**src/rtl/vedic_mul_arbiter_ctrl.sv**
```systemverilog
// Round-robin arbiter and sequencer sharing one 2x2 Vedic multiplier between two requesters,
// with per-requester result registers and a 4-digit multiplexed seven-segment scan.
module vedic_mul_arbiter_ctrl #(
  parameter logic [15:0] SCAN_DIV = 16'd50000
) (
  input  logic       clk_i,
  input  logic       rst_ni,
  input  logic       req0_i,
  input  logic       req1_i,
  input  logic [1:0] a0_i,
  input  logic [1:0] b0_i,
  input  logic [1:0] a1_i,
  input  logic [1:0] b1_i,
  output logic       ack0_o,
  output logic       ack1_o,
  output logic [3:0] q_out_o,
  output logic       grant_id_o,
  output logic [1:0] mul_a_o,
  output logic [1:0] mul_b_o,
  input  logic [3:0] mul_q_i,
  output logic [3:0] digit_o,
  output logic [3:0] anodes_o
);

  typedef enum logic [1:0] {IDLE, EXEC, ACK} state_e;

  state_e      state_q, state_d;
  logic        ack0_q, ack0_d, ack1_q, ack1_d;
  logic [3:0]  q_out_q, q_out_d;
  logic [1:0]  mul_a_q, mul_a_d, mul_b_q, mul_b_d;
  logic        grant_q, grant_d, last_q, last_d;
  logic [3:0]  res0_q, res0_d, res1_q, res1_d;
  logic [15:0] scan_cnt_q, scan_cnt_d;
  logic [1:0]  idx_q, idx_d;
  logic [3:0]  anodes_q, anodes_d;
  logic        win;
  logic        scan_wrap;

  always_comb begin
    state_d = state_q;
    ack0_d  = 1'b0;
    ack1_d  = 1'b0;
    q_out_d = q_out_q;
    mul_a_d = mul_a_q;
    mul_b_d = mul_b_q;
    grant_d = grant_q;
    last_d  = last_q;
    res0_d  = res0_q;
    res1_d  = res1_q;
    win     = 1'b0;
    unique case (state_q)
      IDLE: begin
        if (req0_i || req1_i) begin
          // On a tie the requester that was not served last wins.
          win     = (req0_i && req1_i) ? ~last_q : req1_i;
          mul_a_d = win ? a1_i : a0_i;
          mul_b_d = win ? b1_i : b0_i;
          grant_d = win;
          last_d  = win;
          state_d = EXEC;
        end
      end
      EXEC: begin
        q_out_d = mul_q_i;
        if (grant_q) res1_d = mul_q_i;
        else         res0_d = mul_q_i;
        ack0_d  = ~grant_q;
        ack1_d  = grant_q;
        state_d = ACK;
      end
      ACK:     state_d = IDLE;
      default: state_d = IDLE;
    endcase
  end

  // Scan runs free of the arbiter; anodes are precomputed from the next index.
  always_comb begin
    scan_wrap  = (scan_cnt_q == SCAN_DIV - 16'd1);
    scan_cnt_d = scan_wrap ? 16'd0 : scan_cnt_q + 16'd1;
    idx_d      = scan_wrap ? idx_q + 2'd1 : idx_q;
    anodes_d   = ~(4'b0001 << idx_d);
  end

  always_ff @(posedge clk_i or negedge rst_ni) begin
    if (!rst_ni) begin
      state_q    <= IDLE;
      ack0_q     <= 1'b0;
      ack1_q     <= 1'b0;
      q_out_q    <= 4'd0;
      mul_a_q    <= 2'd0;
      mul_b_q    <= 2'd0;
      grant_q    <= 1'b0;
      last_q     <= 1'b1;
      res0_q     <= 4'd0;
      res1_q     <= 4'd0;
      scan_cnt_q <= 16'd0;
      idx_q      <= 2'd0;
      anodes_q   <= 4'b1110;
    end else begin
      state_q    <= state_d;
      ack0_q     <= ack0_d;
      ack1_q     <= ack1_d;
      q_out_q    <= q_out_d;
      mul_a_q    <= mul_a_d;
      mul_b_q    <= mul_b_d;
      grant_q    <= grant_d;
      last_q     <= last_d;
      res0_q     <= res0_d;
      res1_q     <= res1_d;
      scan_cnt_q <= scan_cnt_d;
      idx_q      <= idx_d;
      anodes_q   <= anodes_d;
    end
  end

  always_comb begin
    digit_o = 4'd0;
    unique case (idx_q)
      2'd0:    digit_o = res0_q;
      2'd1:    digit_o = res1_q;
      2'd2:    digit_o = {mul_a_q, mul_b_q};
      default: digit_o = {3'b000, grant_q};
    endcase
  end

  assign ack0_o     = ack0_q;
  assign ack1_o     = ack1_q;
  assign q_out_o    = q_out_q;
  assign grant_id_o = grant_q;
  assign mul_a_o    = mul_a_q;
  assign mul_b_o    = mul_b_q;
  assign anodes_o   = anodes_q;

endmodule

```
**config.mk**
```make
export PLATFORM = ihp-sg13g2
export DESIGN_NAME = vedic_mul_arbiter_ctrl
export DESIGN_NICKNAME = d
export VERILOG_FILES = /design/src/rtl/vedic_mul_arbiter_ctrl.sv
export SDC_FILE = /design/constraint.sdc
export NUM_CORES = 1
export LEC_CHECK = 0
export ABC_AREA = 1
export CORE_AREA = 30 30 107 110
export CTS_CLUSTER_SIZE = 6
export DETAILED_ROUTE_END_ITERATION = 10
export DIE_AREA = 0 0 137 140
export DONT_BUFFER_PORTS = 1
export GPL_ROUTABILITY_DRIVEN = 1
export GPL_TIMING_DRIVEN = 1
export PLACE_DENSITY = 0.78
export SYNTH_ARGS = -nofsm -noshare
export SYNTH_HDL_FRONTEND = slang
export SYNTH_SLANG_ARGS = --single-unit
```
**constraint.sdc**
```tcl
create_clock -name clk_i -period 1.7 [get_ports clk_i]
set_input_delay 0.425 -clock clk_i [delete_from_list [all_inputs] [get_ports clk_i]]
set_output_delay 0.425 -clock clk_i [all_outputs]
set_load 0.01 [all_outputs]
```
**ihp-sg13g2_excerpts/config.mk**
```make
# Excerpt of ihp-sg13g2/config.mk
# A value set with ?= is a default, which the design's own settings replace.
export DONT_USE_CELLS += \
sg13g2_lgcp_1 \
sg13g2_sighold \
sg13g2_slgcp_1 \
sg13g2_dfrbp_2
export IO_PLACER_V ?= Metal2
export IO_PLACER_H ?= Metal3
export CORE_MARGIN ?= 17.5
export PLACE_DENSITY ?= 0.65
export MIN_ROUTING_LAYER    ?= Metal2
export MAX_ROUTING_LAYER    ?= Metal5
```
**ihp-sg13g2_excerpts/tech.lef**
```lef
# Excerpt of ihp-sg13g2/lef/sg13g2_tech.lef
LAYER Metal1
  TYPE ROUTING ;
  DIRECTION HORIZONTAL ;
  PITCH 0.42 ;
  WIDTH 0.16 ;
END Metal1
LAYER Metal2
  TYPE ROUTING ;
  DIRECTION VERTICAL ;
  PITCH 0.48 ;
  WIDTH 0.20 ;
END Metal2
LAYER Metal3
  TYPE ROUTING ;
  DIRECTION HORIZONTAL ;
  PITCH 0.42 ;
  WIDTH 0.20 ;
END Metal3
LAYER Metal4
  TYPE ROUTING ;
  DIRECTION VERTICAL ;
  PITCH 0.48 ;
  WIDTH 0.20 ;
END Metal4
LAYER Metal5
  TYPE ROUTING ;
  DIRECTION HORIZONTAL ;
  PITCH 0.42 ;
  WIDTH 0.20 ;
END Metal5
# Excerpt of ihp-sg13g2/lef/sg13g2_stdcell.lef
SITE CoreSite
  CLASS CORE ;
  SIZE 0.48 BY 3.78 ;
END CoreSite
```
**ihp-sg13g2_excerpts/setRC.tcl**
```tcl
# Excerpt of ihp-sg13g2/setRC.tcl
# Resistance in kohm and capacitance in pF, per um of wire. Final timing uses extracted values instead.
set_layer_rc -layer Metal2 -resistance 2.53519E-03 -capacitance 1.69121E-04
set_layer_rc -layer Metal3 -resistance 1.54329E-03 -capacitance 1.82832E-04
set_layer_rc -layer Metal4 -resistance 6.31424E-04 -capacitance 1.66454E-04
set_layer_rc -layer Metal5 -resistance 6.84051E-04 -capacitance 8.57431E-05
set_wire_rc -signal -resistance 2.07259E-03 -capacitance 1.73072E-04
set_wire_rc -clock -resistance 2.48603E-03 -capacitance 1.44812E-04
```
**ihp-sg13g2_excerpts/cells.lib**
```liberty
/* Parts of the Liberty data used for synthesis and timing (excerpt, values as in the source). It
   holds, for a selection of cell families, the type with the most total area after synthesis (run
   1). It also covers part of the worst setup path after synthesis (run 1). Delay tables are given
   for some arcs of that path, cut to the rows and columns near its slews and loads. Further tables
   are examples, with their first few index points only. Everything else is left out. */
/* ihp-sg13g2/lib/sg13g2_stdcell_typ_1p20V_25C.lib */
library (sg13g2_stdcell_typ_1p20V_25C) {
  delay_model : table_lookup;
  capacitive_load_unit (1,pf);
  leakage_power_unit : "1pW";
  time_unit : "1ns";
  voltage_unit : "1V";
  input_threshold_pct_fall : 50;
  input_threshold_pct_rise : 50;
  nom_temperature : 25;
  nom_voltage : 1.2;
  output_threshold_pct_fall : 50;
  output_threshold_pct_rise : 50;
  slew_lower_threshold_pct_fall : 20;
  slew_lower_threshold_pct_rise : 20;
  slew_upper_threshold_pct_fall : 80;
  slew_upper_threshold_pct_rise : 80;
  operating_conditions (sg13g2_stdcell_typ_1p20V_25C) {
    process : 1;
    temperature : 25;
    voltage : 1.2;
  }
  power_lut_template (POWER_7x7ds1) {
    variable_1 : input_transition_time;
    variable_2 : total_output_net_capacitance;
  }
  lu_table_template (TIMING_DELAY_7x7ds1) {
    variable_1 : input_net_transition;
    variable_2 : total_output_net_capacitance;
  }
  power_lut_template (passive_POWER_7x1ds1) {
    variable_1 : input_transition_time;
  }
  cell (sg13g2_a21oi_1) {
    area : 9.072;
    cell_leakage_power : 114.477;
    pin (Y) {
      direction : "output";
      function : "!((A1*A2)+B1)";
    }
    pin (A1) {
      direction : "input";
      capacitance : 0.00301392;
      rise_capacitance : 0.00298592;
      fall_capacitance : 0.00304192;
    }
    pin (A2) {
      direction : "input";
      capacitance : 0.00304949;
      rise_capacitance : 0.00309582;
      fall_capacitance : 0.00300316;
    }
    pin (B1) {
      direction : "input";
      capacitance : 0.00287829;
      rise_capacitance : 0.0029488;
      fall_capacitance : 0.00280779;
    }
  }
  cell (sg13g2_dfrbpq_1) {
    area : 48.9888;
    cell_leakage_power : 510.516;
    pin (Q) {
      direction : "output";
      function : "IQ";
      timing () {
        related_pin : "CLK";
        timing_sense : non_unate;
        timing_type : rising_edge;
        cell_rise (TIMING_DELAY_7x7ds1) {
          index_1 ("0.0186, 0.0966");
          index_2 ("0.001, 0.0234, 0.039");
          values ( \
            "0.156312, 0.221556, 0.264872", \
            "0.193883, 0.259702, 0.303134" \
          );
        }
      }
    }
    pin (CLK) {
      direction : "input";
      capacitance : 0.00276968;
      rise_capacitance : 0.00296935;
      fall_capacitance : 0.00253673;
      internal_power () {
        rise_power (passive_POWER_7x1ds1) {
          index_1 ("0.0186, 0.0966");
          values ( \
            "0.0110468, 0.0106605" \
          );
        }
      }
    }
    pin (D) {
      direction : "input";
      capacitance : 0.00141962;
      rise_capacitance : 0.00140953;
      fall_capacitance : 0.00142972;
    }
    pin (RESET_B) {
      direction : "input";
      capacitance : 0.00508666;
      rise_capacitance : 0.00509659;
      fall_capacitance : 0.00507838;
    }
    ff (IQ,IQN) {
      clear : "RESET_B'";
      clocked_on : "CLK";
      next_state : "D";
    }
  }
  cell (sg13g2_inv_1) {
    area : 5.4432;
    cell_leakage_power : 63.0032;
    pin (Y) {
      direction : "output";
      function : "!(A)";
    }
    pin (A) {
      direction : "input";
      capacitance : 0.00286745;
      rise_capacitance : 0.0029192;
      fall_capacitance : 0.00281571;
    }
  }
  cell (sg13g2_nand2_2) {
    area : 10.8864;
    pin (Y) {
      direction : "output";
      function : "!(A*B)";
      timing () {
        related_pin : "A";
        timing_sense : negative_unate;
        timing_type : combinational;
        cell_fall (TIMING_DELAY_7x7ds1) {
          index_1 ("0.0966, 0.174, 0.3294");
          index_2 ("0.001, 0.0468");
          values ( \
            "0.0486642, 0.169885", \
            "0.0604594, 0.205843", \
            "0.0763355, 0.262417" \
          );
        }
      }
      timing () {
        related_pin : "B";
        timing_sense : negative_unate;
        timing_type : combinational;
        cell_fall (TIMING_DELAY_7x7ds1) {
          index_1 ("0.0186, 0.0966, 0.174");
          index_2 ("0.001, 0.0468, 0.078");
          values ( \
            "0.0335398, 0.133185, 0.199677", \
            "0.0573555, 0.170153, 0.237361", \
            "0.0707263, 0.201703, 0.271956" \
          );
        }
      }
    }
    pin (A) {
      direction : "input";
      capacitance : 0.00559162;
      rise_capacitance : 0.00568422;
      fall_capacitance : 0.00549903;
    }
    pin (B) {
      direction : "input";
      capacitance : 0.00571313;
      rise_capacitance : 0.00595231;
      fall_capacitance : 0.00547395;
    }
  }
  cell (sg13g2_nand2b_2) {
    area : 14.5152;
    pin (Y) {
      direction : "output";
      function : "!(!A_N*B)";
      timing () {
        related_pin : "B";
        timing_sense : negative_unate;
        timing_type : combinational;
        cell_rise (TIMING_DELAY_7x7ds1) {
          index_1 ("0.0186, 0.0966");
          index_2 ("0.001, 0.0468");
          values ( \
            "0.0202435, 0.0865096", \
            "0.0386663, 0.129232" \
          );
        }
      }
    }
    pin (A_N) {
      direction : "input";
      capacitance : 0.00219968;
      rise_capacitance : 0.00223209;
      fall_capacitance : 0.00216728;
    }
    pin (B) {
      direction : "input";
      capacitance : 0.00561566;
      rise_capacitance : 0.00570838;
      fall_capacitance : 0.00552294;
    }
  }
  cell (sg13g2_nand3_1) {
    area : 9.072;
    cell_leakage_power : 87.1848;
    pin (Y) {
      direction : "output";
      function : "!(A*B*C)";
    }
    pin (A) {
      direction : "input";
      capacitance : 0.00287977;
      rise_capacitance : 0.00291574;
      fall_capacitance : 0.0028438;
    }
    pin (B) {
      direction : "input";
      capacitance : 0.00300949;
      rise_capacitance : 0.00311491;
      fall_capacitance : 0.00290407;
    }
    pin (C) {
      direction : "input";
      capacitance : 0.00297917;
      rise_capacitance : 0.00310025;
      fall_capacitance : 0.00285809;
    }
  }
  cell (sg13g2_nor2_1) {
    area : 7.2576;
    cell_leakage_power : 82.9235;
    pin (Y) {
      direction : "output";
      function : "!(A+B)";
      internal_power () {
        related_pin : "B";
        rise_power (POWER_7x7ds1) {
          index_1 ("0.0186, 0.0966");
          index_2 ("0.001, 0.0234");
          values ( \
            "0.00214703, 0.00254861", \
            "0.00206685, 0.00230515" \
          );
        }
      }
    }
    pin (A) {
      direction : "input";
      capacitance : 0.00304068;
      rise_capacitance : 0.00301218;
      fall_capacitance : 0.00306918;
    }
    pin (B) {
      direction : "input";
      capacitance : 0.00291906;
      rise_capacitance : 0.00299277;
      fall_capacitance : 0.00284534;
    }
  }
  cell (sg13g2_nor2b_2) {
    area : 12.7008;
    pin (Y) {
      direction : "output";
      function : "!(A+!B_N)";
      timing () {
        related_pin : "B_N";
        timing_sense : positive_unate;
        timing_type : combinational;
        cell_rise (TIMING_DELAY_7x7ds1) {
          index_1 ("0.0186, 0.0966, 0.174");
          index_2 ("0.001, 0.0468");
          values ( \
            "0.0785573, 0.213982", \
            "0.116584, 0.252127", \
            "0.14183, 0.278166" \
          );
        }
      }
    }
    pin (A) {
      direction : "input";
      capacitance : 0.00567165;
      rise_capacitance : 0.00582798;
      fall_capacitance : 0.00551533;
    }
    pin (B_N) {
      direction : "input";
      capacitance : 0.00268047;
      rise_capacitance : 0.00272502;
      fall_capacitance : 0.00263592;
    }
  }
}
```
# After elaboration in Yosys (flattened, before gate mapping)

Cells that the tools add are included.

Input port bits: 16
Logic and storage cells: 41
Register bits: 44

Add/subtract/negate cells: 2
Shift-type cells: 1
Bitwise gates (word level): 3
Equality and inequality tests: 5
Reduce and logical (&&, ||, !) cells: 7
Muxes and demuxes: 10

Operator list:

| cell                  | number |
|---|---|
| $add 16x1->16 const B | 1 |
| $eq 16x16->1 const B  | 1 |
| $mux 16               | 1 |
| $pmux 4 s3            | 1 |
| $mux 2                | 4 |
| $reduce_and 2->1      | 3 |
| $eq 2x1->1 const B    | 2 |
| $logic_not 2->1       | 2 |
| $not 4->4             | 1 |
| $pmux 2 s2            | 1 |
| $shl 1x2->4 const A   | 1 |
| $mux 1                | 3 |
| $add 2x1->2 const B   | 1 |
| $eq 2x2->1 const B    | 1 |
| $ne 2x2->1 const B    | 1 |
| $not 1->1             | 2 |
| $logic_and 1x1->1     | 1 |
| $logic_or 1x1->1      | 1 |

# Logic depth before layout (Yosys ltp)

Gate-level depths: netlist (run 1).

Depth in word-level cells: 4
Mapped depth: 9
Mapped depth without buffers: 9

# Least setup slack after synthesis (run 1)

OpenSTA, ideal clock, no wires.

Kind: register to register
From: reg scan_cnt_q[0]
To: reg scan_cnt_q[15]
Stages on the path, launching flop included: 10
Period minus slack after synthesis: 1376 ps
Library setup time: 119 ps
Buffers on the path: 0
Data required time: 1581 ps
Arrival: 1257 ps
Path slack: 324 ps
Cell sequence: dfrbpq_1 -> nand2_2 -> nor3_2 -> nand4_1 -> nor3_2 -> nand4_1 -> nor3_2 -> nand2_2 -> nand2b_2 -> nor2b_2

Word-level cells in the longest chain between the ends: 2
Elaborated cells between the ends (all ways): 3
Those cells by class: add/sub (1); eq/ne (1); mux (1)

RTL lines:

| what                                                 | line   | text |
|---|---|---|
| start, declared                                      | 33     | `logic [15:0] scan_cnt_q, scan_cnt_d;` |
| start signal, assigned                               | 110    | `scan_cnt_q <= scan_cnt_d;` |
| $add 16x1->16 / $eq 16x16->1 (equally long branches) | 79, 78 |  |
| $mux 16 (*)                                          | 79     | `scan_cnt_d = scan_wrap ? 16'd0 : scan_cnt_q + 16'd1;` |
| net scan_cnt_d[15]                                   | 33     |  |

Mark *: on every way through the listed nets, which the timed path passes. The rest lies on a longest branch.
A chain may end at the register's enable or synchronous reset.

# Final worst setup path (run 1)

Same ends and word-level chain as after synthesis.

# Cells and area after synthesis (run 1), for the excerpt's cell types

Cells by type:

| library cell                  | number | area (µm²) |
|---|---|---|
| dfrbpq_1                      | 44     | 2155.5 |
| nor2_1                        | 24     | 174.2 |
| inv_1                         | 30     | 163.3 |
| a21oi_1                       | 17     | 154.2 |
| nand3_1                       | 16     | 145.2 |
| nand2_2                       | 2      | 21.8 |
| nand2b_2                      | 1      | 14.5 |
| nor2b_2                       | 1      | 12.7 |
| types not in the excerpt (16) | 54     | 553.3 |
| total                         | 189    | 3394.7 |

# Worst setup path after synthesis (run 1), arc by arc

OpenSTA, ideal clock, no wires.

Kind: register to register
Clock arrival at the launching flip-flop: 0.0000 ns

Arc by arc:

| library cell | pins     | edges        | input transition (ns) | fanout | load capacitance (pF) | cell delay (ns) |
|---|---|---|---|---|---|---|
| dfrbpq_1     | CLK -> Q | rise -> rise | 0.0000                | 3      | 0.0141                | 0.1854 |
| nand2_2      | B -> Y   | rise -> fall | 0.0674                | 3      | 0.0136                | 0.0782 |
| nor3_2       | C -> Y   | fall -> rise | 0.0582                | 3      | 0.0088                | 0.0940 |
| nand4_1      | A -> Y   | rise -> fall | 0.0964                | 3      | 0.0133                | 0.1853 |
| nor3_2       | C -> Y   | fall -> rise | 0.1843                | 4      | 0.0118                | 0.1398 |
| nand4_1      | A -> Y   | rise -> fall | 0.1312                | 4      | 0.0159                | 0.2194 |
| nor3_2       | C -> Y   | fall -> rise | 0.2143                | 4      | 0.0146                | 0.1601 |
| nand2_2      | A -> Y   | rise -> fall | 0.1512                | 2      | 0.0084                | 0.0792 |
| nand2b_2     | B -> Y   | fall -> rise | 0.0592                | 1      | 0.0027                | 0.0328 |
| nor2b_2      | B_N -> Y | rise -> rise | 0.0248                | 1      | 0.0014                | 0.0828 |

Arrival: 1.2570 ns
Data required time: 1.5812 ns
Path slack: 0.3241 ns

==> results of run 1 <==
## power groups by stage
stage | registers [mW] | clock network, mW | logic, mW
floorplan | 1.81 | 0 | 0.229
global placement | 1.86 | 0 | 0.282
detailed placement | 1.87 | 0 | 0.304
CTS | 1.85 | 0.432 | 0.303
global route | 1.86 | 0.464 | 0.344
finish | 1.84 | 0.421 | 0.302
## path summary, 6_finish.rpt
| path | endpoint | slack (ns) | startpoint | depth (start not counted) |
|---|---|---|---|---|
| min in group asynchronous | last_q$_DFFE_PN1P_ | 0.30 | rst_ni | 0 |
| worst max register to register | scan_cnt_q[15]$_DFF_PN0_ | 0.22 | scan_cnt_q[0]$_DFF_PN0_ | 9 |
| worst min-delay path | scan_cnt_q[1]$_DFF_PN0_ | 0.29 | scan_cnt_q[1]$_DFF_PN0_ | 1 |
| worst min register to register | scan_cnt_q[1]$_DFF_PN0_ | 0.29 | scan_cnt_q[1]$_DFF_PN0_ | 1 |
| worst max-delay path | scan_cnt_q[15]$_DFF_PN0_ | 0.22 | scan_cnt_q[0]$_DFF_PN0_ | 9 |
| max in group asynchronous | scan_cnt_q[14]$_DFF_PN0_ | 1.37 | rst_ni | 0 |
## placed cells by master, fill, tap and decap left out
cell type / Yosys / routed
a22oi_1: 2 / 2
and2_1: 2 / 2
dfrbpq_1: 44 / 44
nand2b_1: 1 / 1
nor3_2: 3 / 3
and4_1: 1 / 1
buf_4: 0 / 9
or4_1: 1 / 1
nor2_1: 24 / 24
xor2_1: 2 / 2
nor2b_2: 1 / 1
a21oi_1: 17 / 17
nor4_1: 2 / 2
nand2_1: 13 / 13
nand4_1: 3 / 3
nand3_1: 16 / 16
xnor2_1: 5 / 5
o21ai_1: 6 / 6
nand2b_2: 1 / 1
nand2_2: 2 / 2
buf_1: 2 / 6
a21o_1: 2 / 2
nor2b_1: 5 / 5
nor3_1: 4 / 4
inv_1: 30 / 34
## sequential cells by signal (all words and copies together), names as in the netlist, 4 cells and up
name        cells
scan_cnt_q     16
q_out_o         4
res1_q          4
res0_q          4
anodes_o        4
## per-layer routing
metal	global-route usage, %	wire length, um	vias to the layer above	part of all wire (%)
Metal1	-	-	685	-
Metal2	11.0	3310	571	59
Metal3	5.85	2160	25	39
Metal4	0	112	0	2.0
Metal5	0	0	-	0
## cells in the mapped netlist (all sizes together)
master and count:
a21o 2, a21oi 17, a22oi 2, and2 2
and4 1, buf 2, dfrbpq 44, inv 30
nand2 15, nand2b 2, nand3 16, nand4 3
nor2 24, nor2b 6, nor3 7, nor4 2
o21ai 6, or4 1, xnor2 5, xor2 2
## critical path, cell delays in order, from the launching register on
cell and delay (ns):
dfrbpq_1 0.22, nand2_2 0.10, nor3_2 0.11, nand4_1 0.22, nor3_2 0.17, nand4_1 0.17
nor3_2 0.17, nand2_2 0.09, nand2b_2 0.04, nor2b_2 0.09
## layout make-up
cell class / count / area (sq um)
clock inverter: 4 / 21.8
sequential: 44 / 2160
timing repair buffer: 6 / 43.5
clock buffer: 9 / 131
multi-input combinational: 113 / 1060
inverter: 30 / 163
fill: 322 / 2480
## cells by family after synthesis
| family | count (synthesis) | synth area share, % |
|---|---|---|
| and+or+nand+nor | 79 | 20.7 |
| DFF | 44 | 63.5 |
| buffers and inverters | 32 | 5.24 |
| AOI/OAI and AO/OA | 27 | 7.53 |
| xor gates and xnor gates | 7 | 2.99 |
==> results.md, run 1 <==
- Fin Setup TNS: 0 ns
- Reg clk slew, reported paths: 0.04 ns
- RSZ-0062 raised after global routing: no
- Hold buffer count at cts: 0
- CORE AREA: 6060 sq um
- Cells taking the most area after synthesis: dfrbpq_1 (63%), nor2_1 (5.1%), inv_1 (4.8%)
- Routed wire length: 5.59 mm
- Largest net degree at the start of global routing: 45
- Worst setup path class: reg2reg
- Post-CTS Setup Inserts: 0
- VDD IR max: 4.01 mV
- GRT overflow: 0
- Slew margin rel.: 83.6%
- Yosys top cell by area: dfrbpq_1
- Drt first pass iters: 4
- Skew final: 0.00588 ns
- Int Pwr: 2.03 mW
- # Taps: 0
- Syn Nets: 205
- Initial core utilization: 56.0%
- Clock network fraction of total power: 16.4%
- Die H: 140 um
- Crit start category: register
- Overall global routing resource usage: 4.05%
- Fin worst setup slack: 0.225 ns
- Cell area after synthesis: 3390 sq um
- WHS: 0.293 ns
- Worst-skew pair later-pin latency: 0.22 ns
- HPWL after DPL: 4.42 mm
- Max_cap viols: 0
- Crit-path max FO: 4
- Routed Antenna Nets: 0
- Starting DRT DRC Count: 102
- Max Fclk: 678 MHz
- I/O Buffers: 0
- Sw Ratio: 21.0%
- Synth Instances: 189
- Synth cell types: 24
- Logic pwr share: 11.8%
- Initial antenna violation count: 0
- Yosys top cell area share: 63.5%
- Max-fanout violation count: 0
- Final #Nets: 220
- Gpl congestion: 0.509
- Max Slew Vio Count: 0
- Routed WL per cell: 27.1 um
- DR vias/cell: 6.22
- Ports: 35
- Total Power: 2.56 mW
- Worst Path Required: 1.81 ns
- Dpl ws: 0.232 ns
- Layout area overhead: 5.34%
- Final hold violation count: 0
- Sw power: 0.539 mW
- Sequential fraction of design power: 71.8%
- CTS HTree Levels: 3
- Num rows: 21
- CTS root buf: buf_4
- Crit end category: register
- Minimum clock period: 1.48 ns
- Arr. time, crit path: 1.58 ns
- Mapped Avg Cell Area: 18.0 sq um
- Remaining DRCs: 0
- Power Density: 717 nW/um^2
- Leak: 170 nW
- Die area: 19200 sq um
- Sequential element share of the synthesized area: 63.5%
- Post-synthesis sequential element count: 44
- Final instance area: 3580 sq um
- Share of cells above drive strength 1: 7.77%
- Clock buffer depth: 2
- Status: completed
- Clock Sinks: 44
- Placed Cells: 193
- YS warnings: 1
- Die W: 137 um
- Worst-Margin Slew: 0.410 ns
- Final setup violation count: 0
- Tcrit/Tclk final: 86.8%
- Num CTS Buffers: 9
- Post_cts resized: 0
- CTS tree: done
- Vias: 1281
- Finished Layout Cells: 206
- Vias in the first global route: 1253
- Post-layout util: 59.0%
- Diode count: 0
- Dpl cell area: 3420 sq um
- First-pass GRT wire length: 8.56 mm
- Hold crit path type: reg2reg
Note: power is estimated with default switching activity, not from simulation.
==> run 2: changes to the inputs <==
--- a/config.mk
+++ b/config.mk
@@ -6,14 +6,15 @@
 export NUM_CORES = 1
 export LEC_CHECK = 0
 export ABC_AREA = 1
-export CORE_AREA = 30 30 107 110
+export CAP_MARGIN = 20
+export CORE_AREA = 30 30 108 111
 export CTS_CLUSTER_SIZE = 6
 export DETAILED_ROUTE_END_ITERATION = 10
-export DIE_AREA = 0 0 137 140
+export DIE_AREA = 0 0 138 141
 export DONT_BUFFER_PORTS = 1
 export GPL_ROUTABILITY_DRIVEN = 1
 export GPL_TIMING_DRIVEN = 1
-export PLACE_DENSITY = 0.78
+export PLACE_DENSITY = 0.76
 export SYNTH_ARGS = -nofsm -noshare
 export SYNTH_HDL_FRONTEND = slang
 export SYNTH_SLANG_ARGS = --single-unit
==> run 2 against run 1 <==
Compared with the run above: clock-buffer cell count unchanged; cell area unchanged; clock skew grew 0.0017 ns; routed wire length barely moved; maximum frequency decreased by 2.3%; largest power group unchanged; critical path depth did not move; via count rose by 2.1%.
==> results.md, run 2 (synthesis gave the netlist of run 1 again) <==
- Starting DRT DRC Count: 102 (unchanged)
- Fin Setup TNS: 0 ns (unchanged)
- Slew margin rel.: 85.1% (+1.5 points)
- CORE AREA: 6170 sq um (+1.9%)
- Crit end category: register
- Hold crit path type: reg2reg
- Post-CTS Setup Inserts: 0 (unchanged)
- Skew final: 0.00761 ns (+0.00173 ns)
- Vias: 1308 (+2.1%)
- Worst setup path class: reg2reg
- CTS HTree Levels: 3 (unchanged)
- Largest net degree at the start of global routing: 45 (unchanged)
- Vias in the first global route: 1316 (+5.0%)
- Final #Nets: 220 (unchanged)
- CP max-delay cell: dfrbpq_1
- Max Fclk: 662 MHz (-2.3%)
- Clock buffer depth: 2 (unchanged)
- Die W: 138 um (+0.73%)
- Routed WL per cell: 27.1 um (about the same)
- HPWL after DPL: 4.39 mm (-0.59%)
- Num CTS Buffers: 9 (unchanged)
- Overall global routing resource usage: 4.02% (-0.035 points)
- Reg clk slew, reported paths: 0.04 ns (about the same)
- CTS tree: done
- Gpl congestion: 0.511 (+0.27%)
- Commonest non-fill, non-tap cell in the layout: dfrbpq_1
- Crit start category: register
- Hold buffer count at cts: 0 (unchanged)
- CP Cell Sequence: nand2_2 -> nor3_2 -> nand4_1 -> nor3_2 -> nand4_1 -> nor3_2 -> nand2_2 -> nand2b_2 -> nor2b_2
- Most frequent cells in the layout: dfrbpq_1 (44), inv_1 (34), nor2_1 (24)
- Tcrit/Tclk final: 88.8% (+2.0 points)
- RSZ-0062 raised after global routing: no
- DR vias/cell: 6.35 (+2.1%)
- First-pass GRT wire length: 8.67 mm (+1.3%)
- CTS root buf: buf_4
- Post-layout util: 57.9% (-1.1 points)
- Remaining DRCs: 0 (unchanged)
- Max-fanout violation count: 0 (unchanged)
- GRT overflow: 0 (unchanged)
- Minimum clock period: 1.51 ns (+0.0345 ns)
- Fin worst setup slack: 0.190 ns (-0.0345 ns)
- Diode count: 0 (unchanged)
- Most common cell on crit path: nor3_2
- Drt first pass iters: 4 (unchanged)
- Largest stage delay on the critical path: 0.22 ns (about the same)
- # Taps: 0 (unchanged)
- Arr. time, crit path: 1.61 ns (+0.03 ns)
- Final hold violation count: 0 (unchanged)
- Worst-skew pair later-pin latency: 0.22 ns (about the same)
- Total Power: 2.56 mW (-0.12%)
- Post_cts resized: 0 (unchanged)
- CP Buf/Inv Count: 0 (unchanged)
- Max_cap viols: 0 (unchanged)
- Clock Sinks: 44 (unchanged)
- Top reg by flops: scan_cnt_q
- Dpl ws: 0.216 ns (-0.0169 ns)
- Worst-Margin Slew: 0.374 ns (-0.0365 ns)
- Initial core utilization: 55.0% (-1.0 points)
- I/O Buffers: 0 (unchanged)
- Leak: 177 nW (+4.0%)
- Reg2Reg Setup Slack: 0.19 ns (-0.03 ns)
- Num rows: 21 (unchanged)
- Initial antenna violation count: 0 (unchanged)
- Worst Path Required: 1.80 ns (about the same)
- Final setup violation count: 0 (unchanged)
- Layout area overhead: 5.34% (unchanged)
- Status: completed
- Max reg flops: 16 (unchanged)
- Routed wire length: 5.59 mm (about the same)
- Share of cells above drive strength 1: 7.77% (unchanged)
- Die H: 141 um (+0.71%)
- Routed Antenna Nets: 0 (unchanged)
- Die area: 19500 sq um (+1.4%)
- Max Slew Vio Count: 0 (unchanged)
- Ports: 35 (unchanged)
- VDD IR max: 4.19 mV (+4.5%)
- Crit-path max FO: 4 (unchanged)
- Power Density: 716 nW/um^2 (-0.12%)
- Top delay family on crit path: simple AND/OR/NAND/NOR gates
[run 2: cell counts in the layout (fill, tap and decap cells not counted)]
Identical to the previous run, type by type.
[run 2: per-layer routing]
layer   global-route usage [%]  wire length [um]  vias to the layer above
Metal2                    10.4              3180                      580
Metal1                       -                 -                      688
Metal5                       0                 5                        -
Metal4                       0               131                        2
Metal3                    6.19              2270                       38
[run 2: cell type report]
| type | count | area (sq um) |
|---|---|---|
| Clock buffer | 9 | 131 |
| Clock inverter | 4 | 21.8 |
| Fill cell | 332 | 2600 |
| Inverter | 30 | 163 |
| Multi-Input combinational cell | 113 | 1060 |
| Sequential cell | 44 | 2160 |
| Timing Repair Buffer | 6 | 43.5 |
[run 2: through the flow]
step | area, sq um | cells | hold WS (ns)
after floorplan | 3390 | 189 | 0.258
after global placement | 3420 | 193 | 0.267
after detailed placement | 3420 | 193 | 0.274
after CTS | 3580 | 206 | 0.287
after global routing | 3580 | 206 | 0.293
final | 3580 | 206 | 0.284
[run 2: final timing paths]
check | start | cells past startpoint | endpoint
min | scan_cnt_q[0]$_DFF_PN0_ | 1 | scan_cnt_q[0]$_DFF_PN0_
min reg2reg | scan_cnt_q[0]$_DFF_PN0_ | 1 | scan_cnt_q[0]$_DFF_PN0_
max reg2reg | scan_cnt_q[0]$_DFF_PN0_ | 9 | scan_cnt_q[15]$_DFF_PN0_
max in group asynchronous | rst_ni | 0 | anodes_o[1]$_DFF_PN1_
max | scan_cnt_q[0]$_DFF_PN0_ | 9 | scan_cnt_q[15]$_DFF_PN0_
min in group asynchronous | rst_ni | 0 | state_q[0]$_DFFE_PN0P_
[run 2: power breakdown]
group,internal [mW],total (mW),switching (mW)
registers,1.71,1.84,0.131
clock network,0.201,0.420,0.218
logic,0.113,0.300,0.187
==> run 3: changes to the inputs <==
==> config.mk (replaced) <==
export PLATFORM = ihp-sg13g2
export DESIGN_NAME = vedic_mul_arbiter_ctrl
export DESIGN_NICKNAME = d
export VERILOG_FILES = /design/src/rtl/vedic_mul_arbiter_ctrl.sv
export SDC_FILE = /design/constraint.sdc
export NUM_CORES = 1
export LEC_CHECK = 0
export CAP_MARGIN = 20
export CORE_AREA = 30 30 109 112
export CTS_CLUSTER_SIZE = 6
export DETAILED_ROUTE_END_ITERATION = 10
export DIE_AREA = 0 0 139 142
export DONT_BUFFER_PORTS = 1
export GPL_ROUTABILITY_DRIVEN = 1
export GPL_TIMING_DRIVEN = 1
export PLACE_DENSITY_LB_ADDON = 0.2
export SLEW_MARGIN = 20
export SYNTH_ARGS = -nofsm -noshare
export SYNTH_HDL_FRONTEND = slang
export SYNTH_SLANG_ARGS = --single-unit
==> run 3 against run 2 <==
Compared with the run above: via count down 0.61%; final cell count fell by 10%; maximum frequency up 11%; clock power is essentially flat; cell area grew 2.4%; register-to-register slack improved by 0.25 ns; hold slack gained 0.012 ns; largest power group unchanged.
==> results.md, run 3 <==
- Status: completed
- WHS: 0.297 ns (+0.0122 ns)
- Max_cap viols: 0 (unchanged)
- Clock Sinks: 44 (unchanged)
- Placed Cells: 172 (-11%)
- Finished Layout Cells: 185 (-10%)
- Diode count: 0 (unchanged)
- Initial core utilization: 56.4% (+1.4 points)
- I/O Buffers: 0 (unchanged)
- Worst r2r src: scan_cnt_q[15]$_DFF_PN0_
- Crit start category: register
- Reg clk slew, reported paths: 0.04 ns (about the same)
- Power Density: 727 nW/um^2 (+1.5%)
- YS warnings: 1 (unchanged)
- HPWL after DPL: 4.41 mm (+0.46%)
- Cells taking the most area after synthesis: dfrbpq_1 (61%), mux2_1 (7.7%), xnor2_1 (4.1%)
- Final instance area: 3660 sq um (+2.4%)
- Post_cts resized: 0 (unchanged)
- Overall global routing resource usage: 4.17% (+0.15 points)
- Hold buffer count at cts: 0 (unchanged)
- Crit end category: output port
- First-pass GRT wire length: 9.11 mm (+5.1%)
- Final setup violation count: 0 (unchanged)
- Arr. time, crit path: 0.93 ns (-0.68 ns)
- Tcrit/Tclk final: 79.9% (-8.9 points)
- Initial antenna violation count: 0 (unchanged)
- Synth Flop Type: dfrbpq_1
- Max Fclk: 736 MHz (+11%)
- Gpl congestion: 0.548 (+7.2%)
- FF-to-FF path depth: 4 (-5)
- Commonest non-fill, non-tap cell in the layout: dfrbpq_1
- # Taps: 0 (unchanged)
- Max reg flops: 16 (unchanged)
- Worst-skew pair later-pin latency: 0.22 ns (about the same)
- Vias: 1300 (-0.61%)
- Clock buffer depth: 2 (unchanged)
- Worst Path Required: 1.27 ns (-0.53 ns)
- DR vias/cell: 7.03 (+11%)
- Post-synthesis sequential element count: 44 (unchanged)
- Yosys top cell by area: dfrbpq_1
- Multi-input gate area: 1290 sq um (+21%)
- Synth Instances: 174 (-7.9%)
- Max Slew Vio Count: 0 (unchanged)
- Vias in the first global route: 1383 (+5.1%)
- CTS HTree Levels: 3 (unchanged)
- Dpl cell area: 3510 sq um (+2.5%)
- Reg2Reg Setup Slack: 0.44 ns (+0.25 ns)
- Worst reg2reg endpoint: scan_cnt_q[15]$_DFF_PN0_
- Mapped Avg Cell Area: 20.3 sq um (+13%)
- Sequential element share of the synthesized area: 61.1% (-2.4 points)
- Final #Nets: 199 (-9.5%)
- GRT overflow: 0 (unchanged)
- Slew margin rel.: 84.8% (-0.29 points)
- Share of cells above drive strength 1: 5.95% (-1.8 points)
- Fin Setup TNS: 0 ns (unchanged)
- Leak: 178 nW (+0.37%)
- Post-layout util: 58.6% (+0.69 points)
- Dpl ws: 0.456 ns (+0.241 ns)
- Minimum clock period: 1.36 ns (-0.151 ns)
- Top reg by flops: scan_cnt_q
- Most common cell in the netlist: dfrbpq_1
- Die W: 139 um (+0.72%)
- Worst setup path class: reg2out
- Num CTS Buffers: 9 (unchanged)
- Most frequent cells in the layout: dfrbpq_1 (44), nand2_1 (19), nor2_1 (15), inv_1 (15), mux2_1 (15)
- Final hold violation count: 0 (unchanged)
- Drt first pass iters: 4 (unchanged)
- Total Power: 2.66 mW (+4.0%)
- Fin worst setup slack: 0.342 ns (+0.151 ns)
- RSZ-0062 raised after global routing: no
- Post-CTS Setup Inserts: 0 (unchanged)
- Cell area after synthesis: 3530 sq um (+3.8%)
- Remaining DRCs: 0 (unchanged)
- Die area: 19700 sq um (+1.4%)
- Skew final: 0.00535 ns (-0.00225 ns)
- Num rows: 21 (unchanged)
- Routed Antenna Nets: 0 (unchanged)
- Yosys top cell area share: 61.1% (-2.4 points)
- Syn Nets: 190 (-7.3%)
- Max-fanout violation count: 0 (unchanged)
- Starting DRT DRC Count: 84 (-18%)
- CORE AREA: 6250 sq um (+1.2%)
- Crit-path max FO: 8 (+4)
- Largest net degree at the start of global routing: 45 (unchanged)
- Ports: 35 (unchanged)
- CTS tree: done
- Routed WL per cell: 31.4 um (+16%)
- Fill cells: 330 (-0.60%)
- Routed wire length: 5.81 mm (+4.0%)
- Worst-Margin Slew: 0.381 ns (+0.00724 ns)
- Hold crit path type: in2async
- Layout area overhead: 3.91%
- Die H: 142 um (+0.71%)
- Post-synth top cells: dfrbpq_1 (44), nand2_1 (19), mux2_1 (15), nor2_1 (15), inv_1 (11)
- CTS root buf: buf_4
- VDD IR max: 9.68 mV (+130%)
- Synth cell types: 26 (+8.3%)
- Register Area: 2160 sq um (unchanged)
-- run 3: changes by cell type in the layout (fill, tap and decap cells not counted), sizes merged, moves of 4 or more --
cell,before,now
a21oi,17,6
buf,15,10
inv,34,15
mux2,0,15
nand2,15,19
nand3,16,6
nor2,24,16
nor3,7,3
xnor2,5,10
-- run 3: logic make-up after synthesis --
| logic type | after synthesis | synth area share (%) |
|---|---|---|
| AOI/OAI and AO/OA | 17 | 4.68 |
| xor gates and xnor gates | 14 | 5.76 |
| buffers and inverters | 14 | 2.32 |
| DFF | 44 | 61.1 |
| muxes | 16 | 8.80 |
| and+or+nand+nor | 69 | 17.3 |
-- run 3: critical path, stage by stage, from the launching register on --
cell	delay (ns)
dfrbpq_1	0.25
inv_1	0.17
a21oi_1	0.11
o21ai_1	0.18
-- run 3: area by class of cell --
class | count | area share [%]
Timing Repair Buffer | 1 | 0.198
Sequential cell | 44 | 58.8
Clock buffer | 9 | 3.57
Multi-Input combinational cell | 116 | 35.2
Inverter | 11 | 1.63
Clock inverter | 4 | 0.594
-- run 3: routing by layer --
metal	global-route usage, %	vias up	routed length, um
Metal1	-	652	-
Metal4	0.0935	0	149
Metal5	0	-	0
Metal3	7.39	33	2820
Metal2	9.42	615	2840
-- run 3: how the worst max path moves through the flow --
stage | startpoint | end | slack (ns) | depth (start not counted)
after detailed placement | scan_cnt_q[15]$_DFF_PN0_ | scan_cnt_q[15]$_DFF_PN0_ | 0.46 | 4
final | idx_q[1]$_DFF_PN0_ | digit_o[2] | 0.34 | 3
after floorplan | scan_cnt_q[0]$_DFF_PN0_ | anodes_o[2]$_DFF_PN1_ | 0.64 | 4
after global routing | idx_q[1]$_DFF_PN0_ | digit_o[1] | 0.24 | 3
after CTS | idx_q[1]$_DFF_PN0_ | digit_o[2] | 0.31 | 3
after global placement | scan_cnt_q[5]$_DFF_PN0_ | scan_cnt_q[8]$_DFF_PN0_ | 0.53 | 4
-- run 3: power by group --
group	total, mW	internal [mW]	switching [mW]
sequential	1.88	1.74	0.140
combinational	0.360	0.202	0.157
clock	0.423	0.201	0.221
